$ cat config.mk
export PLATFORM = ihp-sg13g2
export DESIGN_NAME = dr_load_sequencer
export DESIGN_NICKNAME = d
export VERILOG_FILES = /design/src/rtl/dr_load_sequencer.sv
export SDC_FILE = /design/constraint.sdc
export NUM_CORES = 1
export LEC_CHECK = 0
export BUFFER_PORTS_ARGS = -buffer_cell sg13g2_buf_2
export CAP_MARGIN = 20
export CORE_ASPECT_RATIO = 1.75
export CORE_UTILIZATION = 30
export CTS_CLUSTER_DIAMETER = 30
export DETAILED_ROUTE_END_ITERATION = 10
export PLACE_DENSITY = 0.56
export SYNTH_ARGS = -nofsm -noshare
export SYNTH_HDL_FRONTEND = slang
export SYNTH_SLANG_ARGS = --single-unit
$ cat constraint.sdc
create_clock -name i_clk -period 2.75 [get_ports i_clk]
set_input_delay 0.275 -clock i_clk [delete_from_list [all_inputs] [get_ports i_clk]]
set_output_delay 0.275 -clock i_clk [all_outputs]
set_load 0.005 [all_outputs]
$ cat src/rtl/dr_load_sequencer.sv
// dr_load_sequencer
// Fills the 32-bit data register from byte-wide memory. One command gives a
// base address, an access size of 1, 2 or 4 bytes and a signedness flag. The
// bytes are read most-significant first, so the first register write loads
// and extends and every later write shifts the earlier bytes up. The result
// ends up right-aligned and sign- or zero-extended.

module dr_load_sequencer #(
   parameter int ADDR_W     = 16,
   parameter bit BIG_ENDIAN = 1'b0
) (
   input  logic              i_clk,
   input  logic              i_reset,
   input  logic              i_start,
   input  logic [ADDR_W-1:0] i_address,
   input  logic [1:0]        i_size,
   input  logic              i_signed,
   output logic [ADDR_W-1:0] o_memAddress,
   output logic              o_memRead,
   input  logic [7:0]        i_memData,
   input  logic              i_memReady,
   output logic              o_drE,
   output logic [1:0]        o_drFunSel,
   output logic [7:0]        o_drI,
   output logic              o_busy,
   output logic              o_done,
   output logic              o_error
);

   typedef enum logic [1:0] {
      S_IDLE  = 2'd0,
      S_FETCH = 2'd1,
      S_DONE  = 2'd2,
      S_ERR   = 2'd3
   } state_t;

   localparam logic [1:0] FUN_LOAD_SIGNED = 2'b00;
   localparam logic [1:0] FUN_LOAD_ZERO   = 2'b01;
   localparam logic [1:0] FUN_SHIFT_IN    = 2'b10;

   state_t            r_state;
   state_t            w_nextState;
   logic [ADDR_W-1:0] r_base;
   logic [ADDR_W-1:0] w_nextBase;
   logic [1:0]        r_lastIdx;
   logic [1:0]        w_nextLastIdx;
   logic              r_signed;
   logic              w_nextSigned;
   logic [1:0]        r_idx;
   logic [1:0]        w_nextIdx;

   logic              w_fetch;
   logic              w_accept;
   logic [1:0]        w_offset;

   // State and command registers; reset returns to IDLE and abandons any access
   always_ff @(posedge i_clk) begin
      if (i_reset) begin
         r_state   <= S_IDLE;
         r_base    <= '0;
         r_lastIdx <= 2'd0;
         r_signed  <= 1'b0;
         r_idx     <= 2'd0;
      end else begin
         r_state   <= w_nextState;
         r_base    <= w_nextBase;
         r_lastIdx <= w_nextLastIdx;
         r_signed  <= w_nextSigned;
         r_idx     <= w_nextIdx;
      end
   end

   // Next-state logic: latch the command in IDLE, step the byte index on each
   // completed read, and leave DONE/ERR after their single pulse cycle
   always_comb begin
      w_nextState   = r_state;
      w_nextBase    = r_base;
      w_nextLastIdx = r_lastIdx;
      w_nextSigned  = r_signed;
      w_nextIdx     = r_idx;
      case (r_state)
         S_IDLE: begin
            if (i_start) begin
               if (i_size == 2'b11) begin
                  w_nextState = S_ERR;
               end else begin
                  w_nextState  = S_FETCH;
                  w_nextBase   = i_address;
                  w_nextSigned = i_signed;
                  w_nextIdx    = 2'd0;
                  case (i_size)
                     2'b00:   w_nextLastIdx = 2'd0;
                     2'b01:   w_nextLastIdx = 2'd1;
                     default: w_nextLastIdx = 2'd3;
                  endcase
               end
            end
         end
         S_FETCH: begin
            if (i_memReady) begin
               if (r_idx == r_lastIdx) begin
                  w_nextState = S_DONE;
               end else begin
                  w_nextIdx = r_idx + 2'd1;
               end
            end
         end
         S_DONE:  w_nextState = S_IDLE;
         S_ERR:   w_nextState = S_IDLE;
         default: w_nextState = S_IDLE;
      endcase
   end

   // Output decode: the byte offset walks from the most significant byte down,
   // which sits at the top address in little-endian order and at the base in
   // big-endian order; address arithmetic wraps naturally at ADDR_W bits
   always_comb begin
      w_fetch      = (r_state == S_FETCH);
      w_accept     = w_fetch && i_memReady;
      w_offset     = BIG_ENDIAN ? r_idx : (r_lastIdx - r_idx);
      o_memRead    = w_fetch;
      o_memAddress = '0;
      o_drE        = w_accept;
      o_drFunSel   = FUN_LOAD_SIGNED;
      o_drI        = i_memData;
      o_busy       = (r_state != S_IDLE);
      o_done       = (r_state == S_DONE);
      o_error      = (r_state == S_ERR);
      if (w_fetch) begin
         o_memAddress = r_base + ADDR_W'(w_offset);
      end
      if (w_accept) begin
         if (r_idx == 2'd0) begin
            o_drFunSel = r_signed ? FUN_LOAD_SIGNED : FUN_LOAD_ZERO;
         end else begin
            o_drFunSel = FUN_SHIFT_IN;
         end
      end
   end

endmodule
# Yosys cells after proc, flatten, opt, wreduce, memory -nomap -nowiden
# Cells that the tools add are included.
# totals
regBits	23
input_bits	31
out_inout_bits	31
elab_cells	45
# op_classes
addsub	3
eq_ne	11
muxes	15
bitwise	1
reduce_logical	10
# ops
op	count
2-to-1 mux 2 bit	10
adder 16 x 2 -> 16 bit	1
2-to-1 mux 16 bit	1
case mux 2 bit (2 select lines)	2
== test 2 bit, second input constant	3
logical NOT 2 bit	3
!= test 2 bit, second input constant	3
case mux 2 bit (3 select lines)	1
AND reduction 3 bit	2
AND reduction 5 bit	1
== test 2 x 1 -> 1 bit, second input constant	2
!= test 2 x 1 -> 1 bit, second input constant	2
nonzero test 2 bit	2
adder 2 x 1 -> 2 bit, second input constant	1
== test 2 bit	1
OR reduction 2 bit	1
subtractor 2 bit	1
logical AND 1 bit	1
2-to-1 mux 1 bit	1
NOT 1 bit	1

# Depth between registers and ports, before layout
# Gate-level depths: netlist (run 1).
# logic_depth
depth_word	4
depth_mapped	7
ltp_nobuf	5

# Worst setup path before layout (run 1)
# OpenSTA, ideal clock, no wires.
# synth_path
path_type	register to output
from	reg r_idx[1]
to	out o_memAddress[10]
arrival_time_ns	1.164
required_time_ns	2.475
setup_slack_ns	1.311
stages_incl_launch_ff	7
path_buffers	1
cell_sequence	dfrbpq_1 xnor2_1 a21oi_2 nor4_2 buf_8 or3_2 a21oi_2
# synth_between
elab_chain_cells	3
# synth_rtl
item	line	text
from (decl)	49	logic [1:0] r_idx;
from (signal assigned)	69	r_idx <= w_nextIdx;
subtractor 2 bit	120	w_offset = BIG_ENDIAN ? r_idx : (r_lastIdx - r_idx);
adder 16 x 2 -> 16 bit	130	o_memAddress = r_base + ADDR_W'(w_offset);
2-to-1 mux 16 bit	129	if (w_fetch) begin
to (decl)	18	output logic [ADDR_W-1:0] o_memAddress,
# No other way between the ends.

# Worst setup path in the final report (run 1)
# layout_path
from	reg r_idx[1]
to	out o_memAddress[14]
# Same word-level chain as after synthesis.

==> results of run 1 <==
==> area by class of cell <==
| cell class | instances | area (µm²) |
|---|---|---|
| Multi-Input combinational cell | 172 | 1680 |
| Sequential cell | 23 | 1127 |
| Clock inverter | 1 | 5.443 |
| Timing Repair Buffer | 62 | 531.6 |
| Tie cell | 23 | 166.9 |
| Clock buffer | 5 | 72.58 |
| Fill cell | 665 | 6075 |
| Inverter | 5 | 27.22 |
==> registers in the layout, summed over array words and instances (netlist names) <==
| name | flops |
|---|---|
| r_lastIdx | 2 |
| r_idx | 2 |
| r_state | 2 |
| r_base | 16 |
| r_signed | 1 |
==> cell families after synthesis <==
family | after synthesis | share of synthesized area, %
AO/OA/AOI/OAI | 56 | 18.72
XOR/XNOR | 6 | 2.890
buffers and inverters | 24 | 6.623
flip-flops | 23 | 37.39
multiplexers | 1 | 0.6021
other | 1 | 0.2408
AND/OR/NAND/NOR | 109 | 33.53
==> critical path: cells and delay by family, from the launching register on <==
family                 cells  cell delay, ns
buffers and inverters      4            0.60
AND/OR/NAND/NOR            2            0.36
flip-flops                 1            0.25
XOR/XNOR                   1            0.24
AO/OA/AOI/OAI              2            0.17
==> cell usage after synthesis (all sizes together) <==
master,n
nand2,45
a21oi,37
dfrbpq,23
buf,19
o21ai,17
or3,13
nor2,11
nor3,7
and2,5
inv,5
nand2b,5
nand3,5
nand4,5
nor4,4
xnor2,4
and3,3
nor2b,3
xor2,2
a221oi,1
a22oi,1
and4,1
mux2,1
nand3b,1
or2,1
tiehi,1
==> where the power goes <==
part / internal [mW] / total [mW] / switching, mW
registers: 0.477 / 0.494 / 0.0166
logic: 0.0405 / 0.100 / 0.0594
clock network: 0.0682 / 0.142 / 0.0730
total: 0.586 / 0.735 / 0.149
==> path summary, 6_finish.rpt <==
kind	end	cells after the start
max	o_memAddress[14]	9
min	r_lastIdx[1]$_SDFFE_PP0P_	2
max reg2reg	r_lastIdx[0]$_SDFFE_PP0P_	5
min reg2reg	r_base[15]$_SDFFE_PP0P_	2
==> routing by layer <==
metal	wire length (µm)	track usage, %	up-vias	share of wire, %
Metal1	-	-	893	-
Metal2	3919	14.08	679	60
Metal3	2591	6.624	18	39
Metal4	66	0.05102	0	1.0
Metal5	0	0	-	0
==> through the flow <==
stage,util (%),setup WS [ns]
3_3_place_gp,36.47,0.9427
3_5_place_dp,36.47,0.8557
5_1_grt,37.28,0.4633
4_1_cts,37.28,0.6353
2_1_floorplan,-,1.311
6_report,37.28,0.6458
==> placed cells by master (no fill, tap or decap) <==
cell and count:
nand2_1 45, buf_2 45, a21oi_1 28, dfrbpq_1 23, tiehi 23, o21ai_1 17, buf_1 17, or3_2 12
nor2_1 11, a21oi_2 9, inv_1 6, nor3_1 6, nand2b_1 5, nand4_1 5, nand3_1 5, and2_1 5
buf_4 5, xnor2_1 4, and3_1 3, nor4_1 3, nor2b_1 3, xor2_1 2, or2_1 1, nand3b_1 1
nor4_2 1, and4_1 1, mux2_1 1, or3_1 1, a221oi_1 1, a22oi_1 1, nor3_2 1
==> reports/qor.txt, run 1 <==
status - finished clean
critical path required time - 2.48 ns
Initial Util - 31.12%
post-synthesis cell count - 220
max-cap viol count - 0
post-cts resize count - 0
drt wl/cell - 22.60 µm
VDD IR max - 1.024 mV
NumNets Final - 323
Avg Inst Size Synth - 13.70 µm²
Synth area leader - dfrbpq_1
Synth-to-Final Area Change - 19.81%
die area - 18560 µm²
leakage dissipation - 384.7 nW
Reg2Reg Setup Slack - 1.60 ns
Synth Cell Area - 3014 µm²
fin area - 3611 µm²
vias in the first global route - 1553
CTS max path bufs - 2
Core Footprint - 9685 µm²
crit start category - flop
H-tree depth - 2
max-fanout violation count - 0
synth warn - 1
Die W - 110.8 µm
Post-Layout Cell Count - 291
CTS hold repair buffers - 0
I/O pin count - 62
clock skew - 0.003632 ns
Slew Viols, Final - 0
Worst-path clk slew - 0.04 ns
most used cell, CP - buf_1
Hold Path Origin - i_reset
Residual DRC - 0
Crit Path Max Fanout - 8
RSZ-0062 raised after global routing - no
antenna violations before repair - 0
largest net degree at the start of global routing - 9
Max stage delay on crit path - 0.25 ns
HPWL Detailed - 5357 µm
Iter 0 DRT Violations - 107
CTS sink count - 23
Via density - 5.464
pwr dens - 203.6 nW/µm²
# Taps - 0
Worst Setup SP - r_idx[1]$_SDFFE_PP0P_
TritonCTS buffer count - 5
Antenna Nets Post-Route - 0
Post-CTS Setup Inserts - 0
gr ovfl total - 0
Unique masters post-synth - 31
Hold Crit Class - in2reg
CTS Root Cell - buf_4
slowest CP cell - dfrbpq_1
floorplan die height - 167.6 µm
Final period util - 76.52%
Routed WL - 6576 µm
vias - 1590
Yosys top cell area share - 37.39%
# rows - 34
Crit. End Element - primary output
crit path DAT - 1.83 ns
top cells by area, synth - dfrbpq_1 (37%), nand2_1 (11%), a21oi_1 (8.4%)
Total GRT Usage - 4.960%
crit path kind - reg2out
Area after DPL - 3533 µm²
Final Power - 0.7351 mW
CTS tree - built
Antenna diodes - 0
Reg-to-Reg Start - r_state[1]$_SDFFE_PP0P_
first-pass GRT wire length - 10050 µm
worst skew pair latency - 0.19 ns
Final setup viols - 0
post-route setup TNS - 0 ns
drt pass-1 iters - 4
f_max - 475.2 MHz
GPL Wtd Cong - 0.5192
FF+latch count, synth - 23
Final Hold Viols - 0
Period minus WS final - 2.104 ns
Worst-Margin Slew - 0.2530 ns
PortBufs - 45
relative slew slack - 89.91%
WHS - 0.2066 ns
sequential-to-total area share from yosys stat - 37.39%
Inst Count DP - 285
ratio of cells with drive above 1 in the final layout - 25.09%
cells along the critical path - xnor2_1, a21oi_2, nor4_2, buf_1, buf_1, buf_1, or3_2, a21oi_2, buf_2
(Power assumes the default switching activity.)
==> inputs of run 2 (changes only) <==
- clock period: 2.75 -> 2 ns (I/O delays scaled with it)
==> reports/qor.txt, run 2 (synthesis gave the netlist of run 1 again) <==
Antenna diodes - 0
gr ovfl total - 0
fin area - 3625 µm²
Placement Setup Slack - 0.3658 ns
f_max - 547.0 MHz
GR Layer Usage Metal3 - 6.857%
Iter 0 DRT Violations - 68
worst skew pair latency - 0.19 ns
routing usage on Metal2 - 15.03%
Worst-Margin Slew - 0.2853 ns
CTS Root Cell - buf_4
Crit Path Max Fanout - 8
critical path required time - 1.80 ns
Worst Path Buf+Inv - 3
Area after DPL - 3547 µm²
Hold Path Origin - i_reset
largest net degree at the start of global routing - 9
RSZ-0062 raised after global routing - no
drt pass-1 iters - 4
CTS max path bufs - 2
worst hold path depth - 2
Total GRT Usage - 5.231%
vias in the first global route - 1621
status - finished clean
Initial Util - 31.12%
HPWL Detailed - 5494 µm
max-cap viol count - 0
crit path kind - reg2out
post-cts resize count - 0
hold path endpoint - r_lastIdx[1]$_SDFFE_PP0P_
Largest Register - r_base
first-pass GRT wire length - 10490 µm
Fill cells - 669
slowest CP cell - nor4_2
I/O pin count - 62
post-route setup TNS - 0 ns
switching power - 0.2084 mW
# rows - 34
clock skew - 0.001748 ns
crit start category - flop
Largest register FFs - 16
Final setup viols - 0
pwr dens - 279.9 nW/µm²
GPL Wtd Cong - 0.5365
Residual DRC - 0
crit path DAT - 1.63 ns
Reg-to-Reg Start - r_state[0]$_SDFFE_PP0P_
die area - 18560 µm²
CTS sink count - 23
Antenna Nets Post-Route - 0
Flop pwr share - 66.8%
Worst R2R End - r_lastIdx[0]$_SDFFE_PP0P_
# Taps - 0
cell family with most CP delay - simple AND/OR/NAND/NOR gates
Synth-to-Final Area Change - 20.29%
Worst-path clk slew - 0.04 ns
relative slew slack - 88.62%
leakage dissipation - 384.9 nW
Hold Crit Class - in2reg
GR Layer Usage Metal4 - 0.05102%
PortBufs - 45
Reg2Reg Setup Slack - 0.84 ns
switching share of total power - 20.54%
area of the multi-input gates - 1680 µm²
NumNets Final - 325
clock power share - 19.3%
most used cell, CP - buf_1
Via density - 5.563
drt wl/cell - 23.19 µm
Crit. End Element - primary output
Core Footprint - 9685 µm²
floorplan die height - 167.6 µm
Period minus WS final - 1.828 ns
Int Pwr - 0.8058 mW
register area - 1127 µm²
most frequent cells in the layout - nand2_1 (45), buf_2 (45), a21oi_1 (28)
Die W - 110.8 µm
CTS tree - built
Final period util - 91.40%
Slew Viols, Final - 0
vias - 1630
final setup margin - 0.1720 ns
VDD IR max - 3.467 mV
Final Hold Viols - 0
R2R cell count - 5
TritonCTS buffer count - 5
ratio of cells with drive above 1 in the final layout - 24.91%
CTS hold repair buffers - 0
H-tree depth - 2
Post-CTS Setup Inserts - 0
gr busiest metal - Metal2
Comb power frac - 13.9%
antenna violations before repair - 0
Max stage delay on crit path - 0.27 ns
Routed WL - 6794 µm
cells along the critical path - xnor2_1, nor2_1, nor4_2, buf_1, buf_1, or3_2, a21oi_1, buf_2
max-fanout violation count - 0
run 2: cell types whose count changed in the layout (fill, tap and decap cells not counted):
cell / before / now
buf_1: 17 / 19
run 2: how the worst max path moves through the flow:
stage	slack, ns	from	cells after the start	end
after floorplan	0.64	r_idx[1]$_SDFFE_PP0P_	6	o_memAddress[10]
final	0.17	r_idx[1]$_SDFFE_PP0P_	8	o_memAddress[3]
after CTS	0.14	r_idx[1]$_SDFFE_PP0P_	8	o_memAddress[3]
after detailed placement	0.37	r_idx[1]$_SDFFE_PP0P_	8	o_memAddress[3]
after global placement	0.42	r_idx[1]$_SDFFE_PP0P_	8	o_memAddress[7]
after global routing	0.004	r_idx[1]$_SDFFE_PP0P_	8	o_memAddress[3]
run 2: area by class of cell:
cell class	instances	share of cell area (%)
Sequential cell	23	31.08
Clock buffer	5	2.002
Clock inverter	1	0.1502
Timing Repair Buffer	64	15.07
Tie cell	23	4.605
Multi-Input combinational cell	172	46.35
Inverter	5	0.7508
run 2: power by group through the flow:
stage | Clock, mW | Combinational, mW | Sequential, mW
after floorplan | 0 | 0.0909 | 0.678
after global placement | 0 | 0.140 | 0.686
after detailed placement | 0 | 0.141 | 0.686
after CTS | 0.203 | 0.142 | 0.678
after global routing | 0.221 | 0.161 | 0.681
final | 0.195 | 0.141 | 0.678
run 2: worst reg2reg max path, stage delays in order, from the launching register on:
cell and delay (ns):
dfrbpq_1 0.19, nand2b_1 0.13, nor2_1 0.13, nand2_1 0.20
buf_1 0.20, a221oi_1 0.17
run 2: stage by stage:
| stage | power [mW] | hold slack, ns | cells | util (%) |
|---|---|---|---|---|
| final | 1.015 | 0.1308 | 293 | 37.43 |
| after global routing | 1.063 | 0.1175 | 293 | 37.43 |
| after CTS | 1.023 | 0.1202 | 293 | 37.43 |
| after detailed placement | 0.8276 | 0.3090 | 287 | 36.62 |
| after global placement | 0.8259 | 0.3035 | 287 | 36.62 |
| after floorplan | 0.7685 | 0.2581 | 242 | - |
run 2: layer usage:
layer	wire length, µm	up-vias
Metal2	4152	712
Metal4	43	2
Metal1	-	896
Metal5	3	-
Metal3	2595	20
==> inputs of run 3 (changes only) <==
- CORE_ASPECT_RATIO: 1.75 -> 1.25
==> reports/qor.txt, run 3 (synthesis gave the netlist of run 1 again) <==
Final setup viols - 0
Finished Core Util - 36.89%
CTS max path bufs - 2
Iter 0 DRT Violations - 80
CTS sink count - 23
cells along the critical path - xnor2_1, a21oi_2, nor4_2, buf_1, or3_2, a21oi_1, buf_2
crit start category - flop
Worst-Margin Slew - 0.2650 ns
vias - 1549
VDD IR max - 2.018 mV
H-tree depth - 2
Fill cells - 675
Worst Setup SP - r_idx[1]$_SDFFE_PP0P_
drt wl/cell - 21.47 µm
Core Footprint - 9787 µm²
Synth-to-Final Area Change - 19.81%
Largest register FFs - 16
CTS tree - built
Final period util - 88.00%
first-pass GRT wire length - 10030 µm
Routed WL - 6249 µm
Initial Util - 30.79%
f_max - 568.2 MHz
area of the multi-input gates - 1680 µm²
NumNets Final - 323
max-fanout violation count - 0
gr ovfl total - 0
Via density - 5.323
drt pass-1 iters - 4
die area - 18330 µm²
most frequent cells in the layout - nand2_1 (45), buf_2 (45), a21oi_1 (28)
status - finished clean
Antenna Nets Post-Route - 0
crit path kind - reg2out
vias in the first global route - 1634
# Taps - 0
GPL Wtd Cong - 0.5311
Die W - 124.6 µm
I/O pin count - 62
relative slew slack - 89.43%
Max stage delay on crit path - 0.27 ns
Reg-to-Reg Start - r_state[0]$_SDFFE_PP0P_
Crit. End Element - primary output
PortBufs - 45
worst skew pair latency - 0.19 ns
Antenna diodes - 0
Largest Register - r_base
RSZ-0062 raised after global routing - no
Period minus WS final - 1.760 ns
register area - 1127 µm²
Final Hold Viols - 0
Worst-path clk slew - 0.04 ns
slowest CP cell - nor4_2
Crit Path Max Fanout - 8
antenna violations before repair - 0
Hold Path Origin - i_reset
HPWL Detailed - 5179 µm
post-cts resize count - 0
crit path DAT - 1.56 ns
CTS hold repair buffers - 0
critical path required time - 1.80 ns
clock skew - 0.002415 ns
CTS Root Cell - buf_4
floorplan die height - 147.1 µm
Slew Viols, Final - 0
Total GRT Usage - 4.880%
max-cap viol count - 0
TritonCTS buffer count - 5
leakage dissipation - 392.6 nW
ratio of cells with drive above 1 in the final layout - 25.09%
pwr dens - 278.3 nW/µm²
post-route setup TNS - 0 ns
Post-CTS Setup Inserts - 0
Residual DRC - 0
largest net degree at the start of global routing - 9
Hold Crit Class - in2reg
# rows - 29
## run 3: changes by cell type in the layout (fill, tap and decap cells not counted)
cell	change
buf_1	-2
## run 3: final cells by class
cell class              instances  share of cell area [%]
clock buffers                   5                   2.010
clock inverters                 1                  0.1508
inverters                       5                  0.7538
multi-input cells             172                   46.53
flip-flops and latches         23                   31.21
tie cells                      23                   4.623
repair buffers                 62                   14.72
## run 3: path summary, 6_finish.rpt
| check | endpoint | slack [ns] | cells after the start |
|---|---|---|---|
| worst max-delay path | o_memAddress[3] | 0.24 | 7 |
| worst min-delay path | r_idx[0]$_SDFFE_PP0P_ | 0.16 | 2 |
| worst max register to register | r_lastIdx[0]$_SDFFE_PP0P_ | 0.93 | 5 |
| worst min register to register | r_base[15]$_SDFFE_PP0P_ | 0.32 | 2 |
## run 3: through the flow
step	std cells	cell area (µm²)	setup WS, ns	power (mW)	hold slack, ns
detailed placement	285	3533	0.4226	0.8243	0.3076
finish	291	3611	0.2399	1.005	0.1593
floorplan	242	3173	0.6361	0.7685	0.2581
global placement	285	3533	0.4746	0.8231	0.2981
global route	291	3611	0.06094	1.057	0.1470
CTS	291	3611	0.2026	1.015	0.1514
## run 3: power by group
group          internal, mW  total, mW  switching, mW
Sequential            0.656      0.679         0.0228
Combinational        0.0557      0.136         0.0801
Clock                0.0936      0.190         0.0963
Total                 0.805       1.00          0.199
## run 3: worst max-delay path: cells and delay by family (launching register included)
kind | cells | cell delay [ns]
DFF | 1 | 0.26
xor gates and xnor gates | 1 | 0.25
AOI/OAI and AO/OA | 2 | 0.17
buffers and inverters | 2 | 0.30
and+or+nand+nor | 2 | 0.39
## run 3: per-layer routing
layer   global-route usage [%]  wire [µm]  vias up
Metal5                       0          0        -
Metal2                   13.28       3674      642
Metal3                   7.057       2484       16
Metal1                       -          -      891
Metal4                       0         90        0
